## src/rtl/dilithium_pkg.sv

```systemverilog
// Shared constants and FSM state encoding for the eta rejection sampler.
// Holds the default run length, the eta select encodings and the state type.
package dilithium_pkg;

   localparam int N_DEFAULT = 256;

   localparam logic ETA2_SEL = 1'b0;
   localparam logic ETA4_SEL = 1'b1;

   typedef enum logic [2:0] {
      IDLE,
      FETCH,
      LO,
      HI,
      DONE
   } state_t;

endpackage

```

## src/rtl/rej_eta_stream_if.sv

```systemverilog
// SHAKE byte stream in, signed coefficient stream out; both valid/ready.
// The slave modport is the sampler side, the master modport is the producer/consumer side.
interface rej_eta_stream_if #(
   parameter int COEF_W = 32,
   parameter int CNT_W  = 9
);
   logic                     in_valid;
   logic [7:0]               in_data;
   logic                     in_ready;
   logic                     out_valid;
   logic signed [COEF_W-1:0] out_coef;
   logic [CNT_W-1:0]         out_idx;
   logic                     out_ready;

   modport slave (
      input  in_valid, in_data, out_ready,
      output in_ready, out_valid, out_coef, out_idx
   );

   modport master (
      output in_valid, in_data, out_ready,
      input  in_ready, out_valid, out_coef, out_idx
   );
endinterface

```

## src/rtl/eta_nibble_map.sv

```systemverilog
// Combinational nibble -> (accept, coef) map for eta 2 / eta 4; zero latency, no handshake.
// The coefficient is produced at full COEF_W width, so sign extension comes from the arithmetic.
module eta_nibble_map
   import dilithium_pkg::*;
#(
   parameter int COEF_W = 32
) (
   input  logic [3:0]               t,
   input  logic                     eta_sel,
   output logic                     accept,
   output logic signed [COEF_W-1:0] coef
);
   localparam logic signed [COEF_W-1:0] K2   = COEF_W'(2);
   localparam logic signed [COEF_W-1:0] K4   = COEF_W'(4);
   localparam logic signed [COEF_W-1:0] K5   = COEF_W'(5);
   localparam logic signed [COEF_W-1:0] K205 = COEF_W'(205);

   logic signed [COEF_W-1:0] t_w;
   logic signed [COEF_W-1:0] quo;
   logic signed [COEF_W-1:0] rem;

   assign t_w = $signed({{(COEF_W-4){1'b0}}, t});
   // t mod 5 without a divider: (205*t)>>10 equals t/5 for t < 16
   assign quo = (t_w * K205) >>> 10;
   assign rem = t_w - K5 * quo;

   always_comb begin
      accept = 1'b0;
      coef   = '0;
      if (eta_sel == ETA2_SEL) begin
         accept = (t < 4'd15);
         coef   = K2 - rem;
      end else begin
         accept = (t < 4'd9);
         coef   = K4 - t_w;
      end
   end
endmodule

```

## src/rtl/rej_eta_stream.sv

```systemverilog
// Rejection-samples SHAKE bytes into eta-bounded coefficients: 1 cycle byte-accept to out_valid, up to 3 cycles/byte.
// in_ready only in FETCH; an accepted nibble holds out_coef/out_idx until out_ready, stalling byte intake.
module rej_eta_stream
   import dilithium_pkg::*;
#(
   parameter int N      = N_DEFAULT,
   parameter int COEF_W = 32,
   parameter int CNT_W  = 9
) (
   input  logic             clock,
   input  logic             reset_n,
   input  logic             start,
   input  logic             eta_sel,
   input  logic [CNT_W-1:0] len,
   output logic [CNT_W-1:0] bytes_used,
   output logic             done,
   rej_eta_stream_if.slave  strm
);
   localparam logic [CNT_W-1:0] LEN_MAX = CNT_W'(N);

   state_t                   state;
   state_t                   state_nxt;
   logic                     eta_q;
   logic [CNT_W-1:0]         len_q;
   logic [CNT_W-1:0]         ctr;
   logic [CNT_W-1:0]         ctr_inc;
   logic [CNT_W-1:0]         len_clamp;
   logic [7:0]               byte_q;
   logic [3:0]               nib;
   logic                     nib_accept;
   logic signed [COEF_W-1:0] nib_coef;
   logic                     nib_phase;
   logic                     out_vld;
   logic                     load_run;
   logic                     take_byte;
   logic                     xfer;

   assign len_clamp = (len > LEN_MAX) ? LEN_MAX : len;
   assign ctr_inc   = ctr + CNT_W'(1);
   assign nib_phase = (state == LO) || (state == HI);
   assign nib       = (state == HI) ? byte_q[7:4] : byte_q[3:0];

   eta_nibble_map #(
      .COEF_W (COEF_W)
   ) u_map (
      .t       (nib),
      .eta_sel (eta_q),
      .accept  (nib_accept),
      .coef    (nib_coef)
   );

   assign out_vld        = nib_phase && nib_accept;
   assign strm.out_valid = out_vld;
   assign strm.out_coef  = out_vld ? nib_coef : '0;
   assign strm.out_idx   = ctr;
   assign strm.in_ready  = (state == FETCH);
   assign done           = (state == DONE);

   always_comb begin
      state_nxt = state;
      load_run  = 1'b0;
      take_byte = 1'b0;
      xfer      = 1'b0;
      case (state)
         IDLE: begin
            if (start) begin
               load_run  = 1'b1;
               state_nxt = (len_clamp == '0) ? DONE : FETCH;
            end
         end
         FETCH: begin
            if (strm.in_valid) begin
               take_byte = 1'b1;
               state_nxt = LO;
            end
         end
         LO, HI: begin
            if (!nib_accept) begin
               state_nxt = (state == LO) ? HI : FETCH;
            end else if (strm.out_ready) begin
               xfer = 1'b1;
               // Reaching len on a low nibble drops the high nibble of that byte
               if (ctr_inc == len_q) state_nxt = DONE;
               else                  state_nxt = (state == LO) ? HI : FETCH;
            end
         end
         DONE: begin
            if (!start) state_nxt = IDLE;
         end
         default: state_nxt = IDLE;
      endcase
   end

   always_ff @(posedge clock or negedge reset_n) begin
      if (!reset_n) begin
         state      <= IDLE;
         eta_q      <= 1'b0;
         len_q      <= '0;
         ctr        <= '0;
         bytes_used <= '0;
         byte_q     <= '0;
      end else begin
         state <= state_nxt;
         if (load_run) begin
            eta_q      <= eta_sel;
            len_q      <= len_clamp;
            ctr        <= '0;
            bytes_used <= '0;
         end
         if (take_byte) begin
            byte_q     <= strm.in_data;
            bytes_used <= bytes_used + CNT_W'(1);
         end
         if (xfer) ctr <= ctr_inc;
      end
   end
endmodule

```

## src/flat_wrapper.sv

```systemverilog
// flat-port wrapper written by rule: the top's interface ports become plain ports
module rej_eta_stream_flat import dilithium_pkg::*;
#(
   parameter int N      = N_DEFAULT,
   parameter int COEF_W = 32,
   parameter int CNT_W  = 9
)
  (clock, reset_n, start, eta_sel, len, bytes_used, done, strm_in_valid, strm_in_data, strm_out_ready, strm_in_ready, strm_out_valid, strm_out_coef, strm_out_idx);
  rej_eta_stream_if #(.COEF_W(COEF_W), .CNT_W(CNT_W)) strm_i ();
  input  logic clock;
  input  logic reset_n;
  input  logic start;
  input  logic eta_sel;
  input  logic [CNT_W-1:0] len;
  output logic [CNT_W-1:0] bytes_used;
  output logic done;
  input wire logic [$bits(strm_i.in_valid)-1:0] strm_in_valid;
  input wire logic [$bits(strm_i.in_data)-1:0] strm_in_data;
  input wire logic [$bits(strm_i.out_ready)-1:0] strm_out_ready;
  output wire logic [$bits(strm_i.in_ready)-1:0] strm_in_ready;
  output wire logic [$bits(strm_i.out_valid)-1:0] strm_out_valid;
  output wire logic [$bits(strm_i.out_coef)-1:0] strm_out_coef;
  output wire logic [$bits(strm_i.out_idx)-1:0] strm_out_idx;
  assign strm_i.in_valid = strm_in_valid;
  assign strm_i.in_data = strm_in_data;
  assign strm_i.out_ready = strm_out_ready;
  assign strm_in_ready = strm_i.in_ready;
  assign strm_out_valid = strm_i.out_valid;
  assign strm_out_coef = strm_i.out_coef;
  assign strm_out_idx = strm_i.out_idx;
  rej_eta_stream #(.N(N), .COEF_W(COEF_W), .CNT_W(CNT_W)) u_core (.clock(clock), .reset_n(reset_n), .start(start), .eta_sel(eta_sel), .len(len), .bytes_used(bytes_used), .done(done), .strm(strm_i));
endmodule
```

## config.mk

```make
export PLATFORM = asap7
export DESIGN_NAME = rej_eta_stream_flat
export DESIGN_NICKNAME = d
export VERILOG_FILES = /design/src/rtl/dilithium_pkg.sv /design/src/rtl/rej_eta_stream_if.sv /design/src/rtl/eta_nibble_map.sv /design/src/rtl/rej_eta_stream.sv /design/src/flat_wrapper.sv
export SDC_FILE = /design/constraint.sdc
export NUM_CORES = 1
export LEC_CHECK = 0
export ABC_AREA = 1
export BUFFER_PORTS_ARGS = -buffer_cell BUFx4_ASAP7_75t_R
export CORE_UTILIZATION = 25
export CORNER = BC
export CTS_BUF_LIST = BUFx8_ASAP7_75t_R
export DETAILED_ROUTE_END_ITERATION = 8
export GPL_ROUTABILITY_DRIVEN = 0
export PLACE_DENSITY_LB_ADDON = 0.25
export RECOVER_POWER = 100
export SYNTH_ARGS = -nofsm -noshare
export SYNTH_HDL_FRONTEND = slang
export SYNTH_HIERARCHICAL = 1
export SYNTH_MINIMUM_KEEP_SIZE = 0
export SYNTH_SLANG_ARGS = --single-unit
```

## constraint.sdc

```tcl
# times in ps, capacitances in fF
create_clock -name clock -period 480 [get_ports clock]
set_clock_uncertainty 5 [all_clocks]
set_input_delay 96 -clock clock [delete_from_list [all_inputs] [get_ports clock]]
set_output_delay 96 -clock clock [all_outputs]
set_load 10 [all_outputs]
```

Yosys cells after proc, flatten, opt, wreduce, memory -nomap -nowiden
Index checks and enable logic that the tools add are counted.
- reduce and logical (&&, ||, !) cells: 8
- magnitude comparators: 3
- multiply operators: 2
- equal/unequal tests: 9
- muxes and demuxes: 24
- add/sub/neg operators: 5
- operators with widths (cell ; number):
    2-to-1 mux 32 bit ; 2
    2-to-1 mux 9 bit ; 4
    2-to-1 mux 3 bit ; 7
    adder 9 x 1 -> 9 bit (second input constant) ; 2
    multiplier 4 x 8 -> 12 bit (second input constant) ; 1
    case mux 3 bit (4 select lines) ; 1
    == test 9 bit ; 1
    greater-than comparator 9 bit (second input constant) ; 1
    logical NOT 9 bit ; 1
    < comparator 4 bit (second input constant) ; 2
    2-to-1 mux 1 bit ; 8
    subtractor 3 x 6 -> 7 bit (first input constant) ; 1
    == test 3 x 2 -> 1 bit (second input constant) ; 2
    != test 2 bit (second input constant) ; 3
    subtractor 4 x 5 -> 6 bit ; 1
    multiplier 3 x 2 -> 5 bit (first input constant) ; 1
    subtractor 3 x 4 -> 5 bit (first input constant) ; 1
    2-to-1 mux 4 bit ; 1
    AND reduction 4 bit ; 1
    nonzero test 2 bit ; 2
    == test 3 x 1 -> 1 bit (second input constant) ; 1
    == test 3 bit (second input constant) ; 1
    logical NOT 3 bit ; 1
    != test 3 bit (second input constant) ; 1
    other kinds (4) ; 4
- word-level logic and storage cells: 57
- bits in registers: 39

Depth between registers and ports, before layout
Gate-level depths: netlist (run 1).
- word-level depth: 8
- gate-level depth with buffers: 18
- mapped depth without buffers: 16

Modules after synthesis
Netlist (run 1), hierarchy kept.
- by module, submodules not included (module ; seq. area each (um2) ; cells each ; times used ; area an instance (um2)):
    rej_eta_stream ; 14.784 ; 305 ; 1 ; 38.724
    eta_nibble_map ; 0.000 ; 64 ; 1 ; 5.686

Least setup slack after synthesis (run 1)
No wires, ideal clock.
- kind: flip-flop to output port
- start: register u_core.state[1]
- end: output strm_out_coef[10]
- slack: 58.6 ps
- cell stages (with the launch flop): 13
- arrival time: 320.4 ps
- cell sequence: DFFASRHQNx1 > INVx1 > AND3x1 > BUFx2 > NOR2x1 > AO21x1 > INVx2 > NAND2x1 > AND2x2 > OA21x2 > OAI21x1 > BUFx2 > AND3x1
- word-level cells in the longest chain between the ends: 8
- ends and longest elaborated chain (what ; RTL line ; text):
    start: declaration ; rej_eta_stream.sv:21 ; state_t state;
    start signal: assignment ; rej_eta_stream.sv:103 ; state <= state_nxt;
    == test 3 x 2 -> 1 bit * ; rej_eta_stream.sv:41 ; assign nib = (state == HI) ? byte_q[7:4] : byte_q[3:0];
    2-to-1 mux 4 bit * ; rej_eta_stream.sv:41 ;
    net u_core.nib[1] ; rej_eta_stream.sv:29 ; logic [3:0] nib;
    multiplier 4 x 8 -> 12 bit ; eta_nibble_map.sv:24 ; assign quo = (t_w * K205) >>> 10;
    multiplier 3 x 2 -> 5 bit ; eta_nibble_map.sv:25 ; assign rem = t_w - K5 * quo;
    subtractor 4 x 5 -> 6 bit ; eta_nibble_map.sv:25 ;
    subtractor 3 x 6 -> 7 bit ; eta_nibble_map.sv:32 ; coef = K2 - rem;
    2-to-1 mux 32 bit * ; eta_nibble_map.sv:30 ; if (eta_sel == ETA2_SEL) begin
    net u_core.nib_coef[10] ; rej_eta_stream.sv:31 ; logic signed [COEF_W-1:0] nib_coef;
    2-to-1 mux 32 bit * ; rej_eta_stream.sv:54 ; assign strm.out_coef = out_vld ? nib_coef : '0;
    end: declaration ; flat_wrapper.sv:22 ; output wire logic [$bits(strm_i.out_coef)-1:0] strm_out_coef;
Mark *: on every way through the listed nets, which the timed path passes. The rest lies on a longest branch.

Worst setup path in the final report (run 1)
- start: register u_core.state[1]
- end: output strm_out_coef[14]
- word-level cells in the longest chain between the ends: 8
- ends and longest elaborated chain (what ; RTL line):
    == test 3 x 2 -> 1 bit * ; rej_eta_stream.sv:41
    2-to-1 mux 4 bit * ; rej_eta_stream.sv:41
    net u_core.nib[3] ; rej_eta_stream.sv:29
    multiplier 4 x 8 -> 12 bit ; eta_nibble_map.sv:24
    multiplier 3 x 2 -> 5 bit ; eta_nibble_map.sv:25
    subtractor 4 x 5 -> 6 bit ; eta_nibble_map.sv:25
    subtractor 3 x 6 -> 7 bit ; eta_nibble_map.sv:32
    2-to-1 mux 32 bit ; eta_nibble_map.sv:30
    2-to-1 mux 32 bit * ; rej_eta_stream.sv:54
Marked as above.

==> results of run 1 <==
## power by group
part / leakage (nW) / internal (mW) / switching (mW) / total [mW]
logic: 21.8 / 0.313 / 0.660 / 0.973
clock network: 0.826 / 0.0489 / 0.0442 / 0.0930
registers: 4.20 / 0.155 / 0.0419 / 0.197
## Yosys cell counts
cell | number | area, µm²
AND4x2 | 1 | 0.117
OA21x2 | 3 | 0.306
OR4x1 | 2 | 0.204
NOR3x1 | 2 | 0.321
AO22x1 | 6 | 0.787
INVx2 | 5 | 0.292
INVx4 | 1 | 0.0875
AND3x1 | 50 | 4.37
AO21x1 | 22 | 1.92
BUFx6f | 2 | 0.292
INVx3 | 1 | 0.0729
AO221x1 | 1 | 0.146
NOR2x2 | 2 | 0.292
BUFx4f | 1 | 0.117
AND2x2 | 10 | 0.875
AOI21x1 | 13 | 1.52
INVx1 | 54 | 2.36
AO32x1 | 14 | 1.63
OR3x1 | 1 | 0.0875
NOR2x1 | 34 | 2.97
NAND3x1 | 11 | 1.76
DFFASRHQNx1 | 39 | 14.8
TIEHIx1 | 1 | 0.0437
OAI21x1 | 21 | 2.45
XOR2x2 | 5 | 0.802
NOR3x2 | 1 | 0.292
BUFx2 | 39 | 2.84
OAI22x1 | 2 | 0.292
NAND2x1 | 22 | 1.92
NAND2x2 | 3 | 0.437
## final cells by class
cell class / instances / area [µm²] / area share
Multi-Input combinational cell: 226 / 23.5 / 0.443
Sequential cell: 39 / 14.8 / 0.279
Timing Repair Buffer: 77 / 6.37 / 0.120
Tap cell: 98 / 2.86 / 0.0539
Inverter: 61 / 2.78 / 0.0525
Tie cell: 39 / 1.71 / 0.0322
Clock buffer: 5 / 0.875 / 0.0165
Clock inverter: 3 / 0.146 / 0.00275
## cells by family after synthesis
family                    count (synthesis)
DFF                                      39
other                                     1
and+or+nand+nor                         139
AOI/OAI and AO/OA                        82
xor gates and xnor gates                  5
buffers and inverters                   103
## metal layers
| layer | GRT usage | routed length (µm) |
|---|---|---|
| M3 | 0.101 | 463 |
| M7 | 0 | 0 |
| M6 | 0 | 0 |
| M5 | 0.0174 | 35 |
| M4 | 0.0130 | 64 |
| M2 | 0.119 | 404 |
## state kept, by name (all words and copies together), names as in the netlist
register and count:
u_core/byte_q 8, u_core/bytes_used 9, u_core/eta_q 1, u_core/len_q 9, u_core/state 3, u_core/strm.out_idx 9
## worst min path at each step
stage	end	depth (start not counted)	start	slack (ps)
after floorplan	u_core/len_q[1]	1	u_core/len_q[1]	37
after global placement	u_core/len_q[8]	1	u_core/len_q[8]	40
after detailed placement	u_core/len_q[8]	1	u_core/len_q[8]	41
after CTS	u_core/len_q[8]	1	u_core/len_q[8]	41
after global routing	u_core/len_q[1]	1	u_core/len_q[1]	42
final	u_core/len_q[8]	1	u_core/len_q[8]	40
## per-stage QoR
| step | setup slack (ps) | instances |
|---|---|---|
| final | 30.4 | 548 |
| after global routing | 16.3 | 548 |
| after CTS | 31.8 | 548 |
| after detailed placement | 72.8 | 540 |
| after global placement | 77.8 | 540 |
| after floorplan | 58.6 | 407 |
==> metrics.cfg, run 1 <==
[run_status]
status=completed

[worst_setup_path]
critPathKind=register to primary output
crit_path_cell_trace=INVx1, AND3x1, NOR2x1, AO21x1, NAND2x1, OA21x2, OAI21x1, OAI21x1, BUFx3, AND3x1, BUFx2
crit_family=simple AND/OR/NAND/NOR gates
crit_required_ps=379
cp-end-kind=primary output
arrival_ps=349
critPathMaxStageDelay_ps=54
rr_worst_depth=10
timing.rr.start=u_core/state[1]
r2r_slack_ps=150
critical_path_buf_inv_count=3
cp_max_fo=28
reg2reg_to=u_core/strm.out_idx[8]
slowest_stage=DFFASRHQNx1
crit_cells=11
startpoint_type=register
crit_start=u_core/state[1]
critPathCapture=strm_out_coef[14]

[sta]
slew_headroom=0.427
tns_ps=0
hold_ws_ps=40.0
tightest_slew_ps=183
setup_viol=0
period_share=0.937
hold_violations=0
rsz0062_at_grt=false
post-route-min-period_ps=450
fmax_mhz=2220
drv_slew=0

[synth]
yosys_register_bits=39
ys_types=30
synth-compound-area-share=0.204
synth_fa_ha_area_frac=0
syn_inst=369
syn_area_um2=44.4
synth-seq-area-share=0.333
ys_warn_count=34
synth_xor_area_frac=0.0181
avgSynthCellArea_um2=0.120
yosys.area_share.simple=0.308
synth_comb_area_leader=simple AND/OR/NAND/NOR gates

[layout]
nFillCells=880
final_cell_mix=58 x INVx1, 50 x BUFx2, 50 x AND3x1
final_common_cell=INVx1
layout.nets=472
n_antenna_cell=0
final_area_um2=53.0
drive_above_1_share=0.251
synthToLayoutAreaGrowth_pct=19.4
utilization=0.302

[drt]
antenna_left=0
viasPerCell=6.01
drt-pass1-iter-count=3
drt-initial-drc-count=74
wirelength_um=968
drcViolationCount=0
vias=3293
post_drt_wl_per_cell_um=1.77

[place]
dp_hpwl_um=749
portBuffers=75
dpl-instance-area_um2=53.5

[min_path]
hold_class=register to register

[clock_network]
post-cts-setup-buffers=0
clock-sinks=39
cts_root_buf=BUFx8
cts-buffers-inserted=5
ctsHoldBuffers=0
clock_latency_ps=36
cts_resized=0
htree_levels=2
cts_buffer_depth=2
clk_pin_slew_ps=12
cts_tree=done

[die]
initial_core_util=0.253
dieWidth_um=15.3
io_pins=76
die_h_um=15.3
die_area_um2=235
rows=49
coreArea_um2=176

[global_routing]
grt_overflow=0
grt_max_degree=40
grt_usage=0.0514
grt_pass1_vias=3126
grt_pass1_wl_um=1550

[run]
drv_cap=0

[power_and_ir_drop]
leakagePower_nw=26.9
fin_total_pwr_mw=1.26
ir_worst_vdd_v=0.00502
power.density_nw_per_um2=23800

Power figures use the tool's default switching activity.
==> run 2, diff against run 1 <==
--- a/config.mk
+++ b/config.mk
@@ -7,13 +7,14 @@
 export LEC_CHECK = 0
 export ABC_AREA = 1
 export BUFFER_PORTS_ARGS = -buffer_cell BUFx4_ASAP7_75t_R
-export CORE_UTILIZATION = 25
+export CORE_UTILIZATION = 50
 export CORNER = BC
 export CTS_BUF_LIST = BUFx8_ASAP7_75t_R
 export DETAILED_ROUTE_END_ITERATION = 8
 export GPL_ROUTABILITY_DRIVEN = 0
 export PLACE_DENSITY_LB_ADDON = 0.25
 export RECOVER_POWER = 100
+export SLEW_MARGIN = 25
 export SYNTH_ARGS = -nofsm -noshare
 export SYNTH_HDL_FRONTEND = slang
 export SYNTH_HIERARCHICAL = 1
==> metrics.cfg, run 2 (synthesized netlist as in run 1, its figures left out) <==
[worst_setup_path]
rr_worst_depth=16  ; +6
arrival_ps=356  ; +8 ps
crit_cells=10  ; -1
slowest_stage=DFFASRHQNx1
crit_path_cell_trace=INVx1, AND3x1, NOR2x1, AO21x1, NOR2x1, NAND2x1, NAND3x1, BUFx2, AND3x1, BUFx2
cp_max_fo=33  ; +18%
startpoint_type=register
critPathMaxStageDelay_ps=55  ; about the same
critPathKind=register to primary output
cp-end-kind=primary output
crit_family=simple AND/OR/NAND/NOR gates
critical_path_buf_inv_count=3  ; unchanged
crit_required_ps=379  ; about the same

[sta]
post-route-min-period_ps=457  ; +7.61 ps
tightest_slew_ps=174  ; -9.03 ps
rsz0062_at_grt=false
hold_ws_ps=39.7  ; -0.323 ps
period_share=0.952  ; +0.0159
setup_viol=0  ; unchanged
hold_violations=0  ; unchanged
fmax_mhz=2190  ; -1.7%
drv_slew=0  ; unchanged
tns_ps=0  ; unchanged
slew_headroom=0.455  ; +0.0282

[drt]
drt-pass1-iter-count=4  ; +1
antenna_left=0  ; unchanged
m4RoutedLength_um=69  ; +7.8%
drt-initial-drc-count=67  ; -9.5%
vias=3328  ; +1.1%
viasPerCell=6.42  ; +6.9%
wl_m2_um=329  ; -19%
wirelength_um=825  ; -15%
post_drt_wl_per_cell_um=1.59  ; -9.8%
drcViolationCount=0  ; unchanged
wl_m3_um=384  ; -17%

[min_path]
hold_depth=1  ; unchanged
hold_class=register to register

[die]
die_area_um2=131  ; -44%
coreArea_um2=86.3  ; -51%
dieWidth_um=11.4  ; -25%
io_pins=76  ; unchanged
rows=34  ; -31%
die_h_um=11.4  ; -25%
initial_core_util=0.515  ; +0.262

[global_routing]
grt_usage=0.0786  ; +0.0272
grt_pass1_wl_um=1390  ; -11%
grt_max_degree=40  ; unchanged
grt_overflow=0  ; unchanged
grt_pass1_vias=3015  ; -3.6%

[clock_network]
clock-sinks=39  ; unchanged
ctsHoldBuffers=0  ; unchanged
htree_levels=2  ; unchanged
cts_root_buf=BUFx8
cts_resized=0  ; unchanged
cts-buffers-inserted=5  ; unchanged
clock_latency_ps=37  ; about the same
clk_pin_slew_ps=13  ; about the same
cts_buffer_depth=2  ; unchanged
post-cts-setup-buffers=0  ; unchanged
cts_tree=done

[power_and_ir_drop]
fin_total_pwr_mw=1.26  ; -0.56%
ir_worst_vdd_v=0.0101  ; +100%
power.density_nw_per_um2=24100  ; +1.1%
leakagePower_nw=26.8  ; -0.18%

[layout]
drive_above_1_share=0.253  ; +0.00222
layout.nets=472  ; unchanged
n_antenna_cell=0  ; unchanged
final_area_um2=52.2  ; -1.6%
final_cell_mix=57 x INVx1, 53 x BUFx2, 50 x AND3x1
synthToLayoutAreaGrowth_pct=17.5
final_common_cell=INVx1

[place]
dp_hpwl_um=644  ; -14%
portBuffers=75  ; unchanged
dpl-instance-area_um2=52.6  ; -1.6%

[run]
drv_cap=0  ; unchanged

[run_status]
status=completed

[run 2: area by class of cell]
| cell class | instances | area [µm²] |
|---|---|---|
| flip-flops and latches | 39 | 14.8 |
| clock inverters | 3 | 0.233 |
| multi-input cells | 226 | 23.5 |
| inverters | 61 | 2.77 |
| clock buffers | 5 | 0.875 |
| fillers | 542 | 34.1 |
| repair buffers | 77 | 6.30 |
| tie cells | 39 | 1.71 |
| well taps | 68 | 1.98 |
[run 2: metal layers]
layer | global-route usage | share of wire | vias to the layer above
M7 | 0 | 0 | -
M6 | 0 | 0 | 0
M5 | 0.0305 | 0.050 | 0
M4 | 0.0195 | 0.084 | 38
M3 | 0.148 | 0.47 | 183
M2 | 0.188 | 0.40 | 1794
M1 | - | - | 1313
[run 2: through the flow]
| step | instances | worst slack (ps) | util |
|---|---|---|---|
| floorplan | 407 | 58.6 | - |
| global placement | 510 | 79.7 | 0.610 |
| detailed placement | 510 | 74.4 | 0.610 |
| CTS | 518 | 33.4 | 0.623 |
| global route | 518 | 11.4 | 0.605 |
| finish | 518 | 22.8 | 0.605 |
[run 2: worst paths after layout]
check                                      from                endpoint  slack [ps]
worst min register to register  u_core/len_q[1]         u_core/len_q[1]          40
worst max register to register  u_core/state[1]         u_core/state[0]          98
max in group asynchronous               reset_n    u_core/bytes_used[0]         368
worst min-delay path            u_core/len_q[1]         u_core/len_q[1]          40
worst max-delay path            u_core/state[1]       strm_out_coef[15]          23
min in group asynchronous               reset_n  u_core/strm.out_idx[5]          76
[run 2: where the power goes]
part / leakage (nW) / total, mW / internal, mW / switching, mW
combinational: 21.7 / 0.962 / 0.308 / 0.654
sequential: 4.20 / 0.196 / 0.155 / 0.0413
clock: 0.924 / 0.0972 / 0.0506 / 0.0465
total: 26.8 / 1.26 / 0.514 / 0.742
==> run 3, diff against run 2 <==
--- a/config.mk
+++ b/config.mk
@@ -17,6 +17,4 @@
 export SLEW_MARGIN = 25
 export SYNTH_ARGS = -nofsm -noshare
 export SYNTH_HDL_FRONTEND = slang
-export SYNTH_HIERARCHICAL = 1
-export SYNTH_MINIMUM_KEEP_SIZE = 0
 export SYNTH_SLANG_ARGS = --single-unit
==> constraint.sdc (replaced) <==
# times in ps, capacitances in fF
create_clock -name clock -period 480 [get_ports clock]
set_clock_uncertainty 5 [all_clocks]
set_input_delay 48 -clock clock [delete_from_list [all_inputs] [get_ports clock]]
set_output_delay 48 -clock clock [all_outputs]
set_load 10 [all_outputs]
==> metrics.cfg, run 3 <==
[clock_network]
clk_pin_slew_ps=12  ; about the same
cts_buffer_depth=2  ; unchanged
post-cts-setup-buffers=0  ; unchanged
cts_root_buf=BUFx8
clock_latency_ps=37  ; about the same
clock-sinks=39  ; unchanged
htree_levels=2  ; unchanged
cts-buffers-inserted=5  ; unchanged
cts_resized=0  ; unchanged
cts_tree=done
ctsHoldBuffers=0  ; unchanged

[global_routing]
grt_usage=0.0756  ; -0.00306
grt_overflow=0  ; unchanged
grt_pass1_wl_um=1230  ; -11%
grt_pass1_vias=2802  ; -7.1%
grt_max_degree=40  ; unchanged

[worst_setup_path]
critPathKind=register to primary output
cp_max_fo=29  ; -12%
r2r_slack_ps=114  ; +16 ps
cp-end-kind=primary output
startpoint_type=register
arrival_ps=379  ; +23 ps
crit_required_ps=427  ; +48 ps

[sta]
slew_headroom=0.594  ; +0.138
drv_slew=0  ; unchanged
setup_viol=0  ; unchanged
post-route-min-period_ps=432  ; -24.7 ps
rsz0062_at_grt=false
hold_ws_ps=24.0  ; -15.7 ps
setup_slack_ps=47.6  ; +24.7 ps
period_share=0.901  ; -0.0516
tns_ps=0  ; unchanged
tightest_slew_ps=130  ; -44.3 ps
hold_violations=0  ; unchanged
fmax_mhz=2310  ; +5.7%

[synth]
synth_ff_type=DFFASRHQNx1
yosysMostFrequentCell=INVx1
syn_area_um2=41.3  ; -7.0%
yosys_register_bits=39  ; unchanged
synth_top_area_frac=0.358  ; +0.0252
ys_warn_count=1  ; -97%
synth.area.top_cells=DFFASRHQNx1 36%, INVx1 6.6%, BUFx2 6.2%
avgSynthCellArea_um2=0.127  ; +5.9%
async_reset_ff_frac=1.00  ; unchanged
yosys.area.top_type=DFFASRHQNx1
syn_inst=324  ; -12%
ys_types=32  ; +6.7%
yosys-top-cells-count=62 x INVx1, 39 x DFFASRHQNx1, 35 x BUFx2
synth-seq-area-share=0.358  ; +0.0252

[min_path]
hold_class=input pin to register

[drt]
drt-initial-drc-count=99  ; +48%
wl_m2_um=275  ; -16%
drt-pass1-iter-count=4  ; unchanged
viasPerCell=5.99  ; -6.8%
wirelength_um=728  ; -12%
m4RoutedLength_um=95  ; +38%
vias=2833  ; -15%
post_drt_wl_per_cell_um=1.54  ; -3.4%
drcViolationCount=0  ; unchanged
antenna_left=0  ; unchanged
wl_m3_um=321  ; -16%

[layout]
drive_above_1_share=0.300  ; +0.0464
n_antenna_cell=0  ; unchanged
nFillCells=493  ; -9.0%
layout.nets=429  ; -9.1%
final_common_cell=INVx1
synthToLayoutAreaGrowth_pct=18.5
final_cell_mix=62 x INVx1, 54 x BUFx2, 39 x DFFASRHQNx1, 39 x TIEHIx1, 26 x NAND2x1

[die]
io_pins=76  ; unchanged
die_h_um=11.1  ; -2.9%
rows=33  ; -2.9%
initial_core_util=0.514  ; -0.000991
dieWidth_um=11.1  ; -2.9%
coreArea_um2=80.4  ; -6.8%
die_area_um2=123  ; -5.8%

[place]
dp_hpwl_um=582  ; -9.6%
portBuffers=75  ; unchanged
pre_cts_ws_ps=93.7  ; +19.4 ps

[power_and_ir_drop]
ir_worst_vdd_v=0.00990  ; -1.7%
leakagePower_nw=24.3  ; -9.2%
power.density_nw_per_um2=27300  ; +13%

[run]
drv_cap=0  ; unchanged

[run_status]
status=completed

## run 3: cell types whose count changed after synthesis, moves of 7 or more
cell     before  now
NAND3x1      11    4
AO32x1       14    5
INVx1        54   62
XOR2x2        5   12
NOR2x1       34   20
AND3x1       50   14
## run 3: path summary, 6_finish.rpt
path / start / depth (start not counted) / to
worst max register to register: u_core.state[1] / 12 / u_core.strm.out_idx[2]
worst min-delay path: len[7] / 2 / u_core.len_q[7]
max in group asynchronous: reset_n / 1 / u_core.byte_q[3]
min in group asynchronous: reset_n / 1 / u_core.strm.out_idx[3]
worst min register to register: u_core.strm.out_idx[8] / 1 / u_core.strm.out_idx[8]
worst max-delay path: u_core.state[1] / 13 / strm_out_coef[29]
## run 3: cells by family after synthesis
family	synth area share
other	0.00106
buffers and inverters	0.143
AND/OR/NAND/NOR	0.225
flip-flops	0.358
AO/OA/AOI/OAI	0.219
XOR/XNOR	0.0544
## run 3: stage by stage
step	cell area (µm²)	util	power, mW	std cells
after floorplan	43.0	-	1.17	362
after global placement	49.7	0.618	1.31	465
after detailed placement	49.7	0.618	1.32	465
after CTS	50.9	0.633	1.42	473
after global routing	48.9	0.609	1.38	473
final	48.9	0.609	1.34	473
## run 3: layout make-up
| type | count | area (µm²) | share of cell area |
|---|---|---|---|
| Clock buffer | 6 | 1.05 | 0.0215 |
| Tap cell | 66 | 1.92 | 0.0393 |
| Sequential cell | 39 | 14.8 | 0.302 |
| Tie cell | 39 | 1.71 | 0.0349 |
| Clock inverter | 2 | 0.131 | 0.00268 |
| Timing Repair Buffer | 75 | 6.08 | 0.124 |
| Multi-Input combinational cell | 180 | 20.2 | 0.413 |
| Inverter | 66 | 3.06 | 0.0626 |
## run 3: report_power, final
part | internal [mW] | switching, mW
clock network | 0.0582 | 0.0439
logic | 0.299 | 0.692
registers | 0.177 | 0.0654
total | 0.534 | 0.802
## run 3: per-layer routing
metal	up-vias	track usage	share of wire
M7	-	0	0
M6	0	0	0
M5	0	0.0290	0.048
M4	34	0.0302	0.13
M3	178	0.141	0.44
M2	1492	0.171	0.38
M1	1129	-	-
## run 3: worst max-delay path: stages, from the launching register on
cell and delay, ps:
DFFASRHQNx1 57, INVx2 12, NAND2x1 24, NOR2x2 14, NAND2x1 12, NAND2x1 26
AOI21x1 23, OAI21x1 16, NAND2x1 11, XOR2x2 25, NOR2x1 10, OAI21x1 11
AOI21x1 55, BUFx2 41
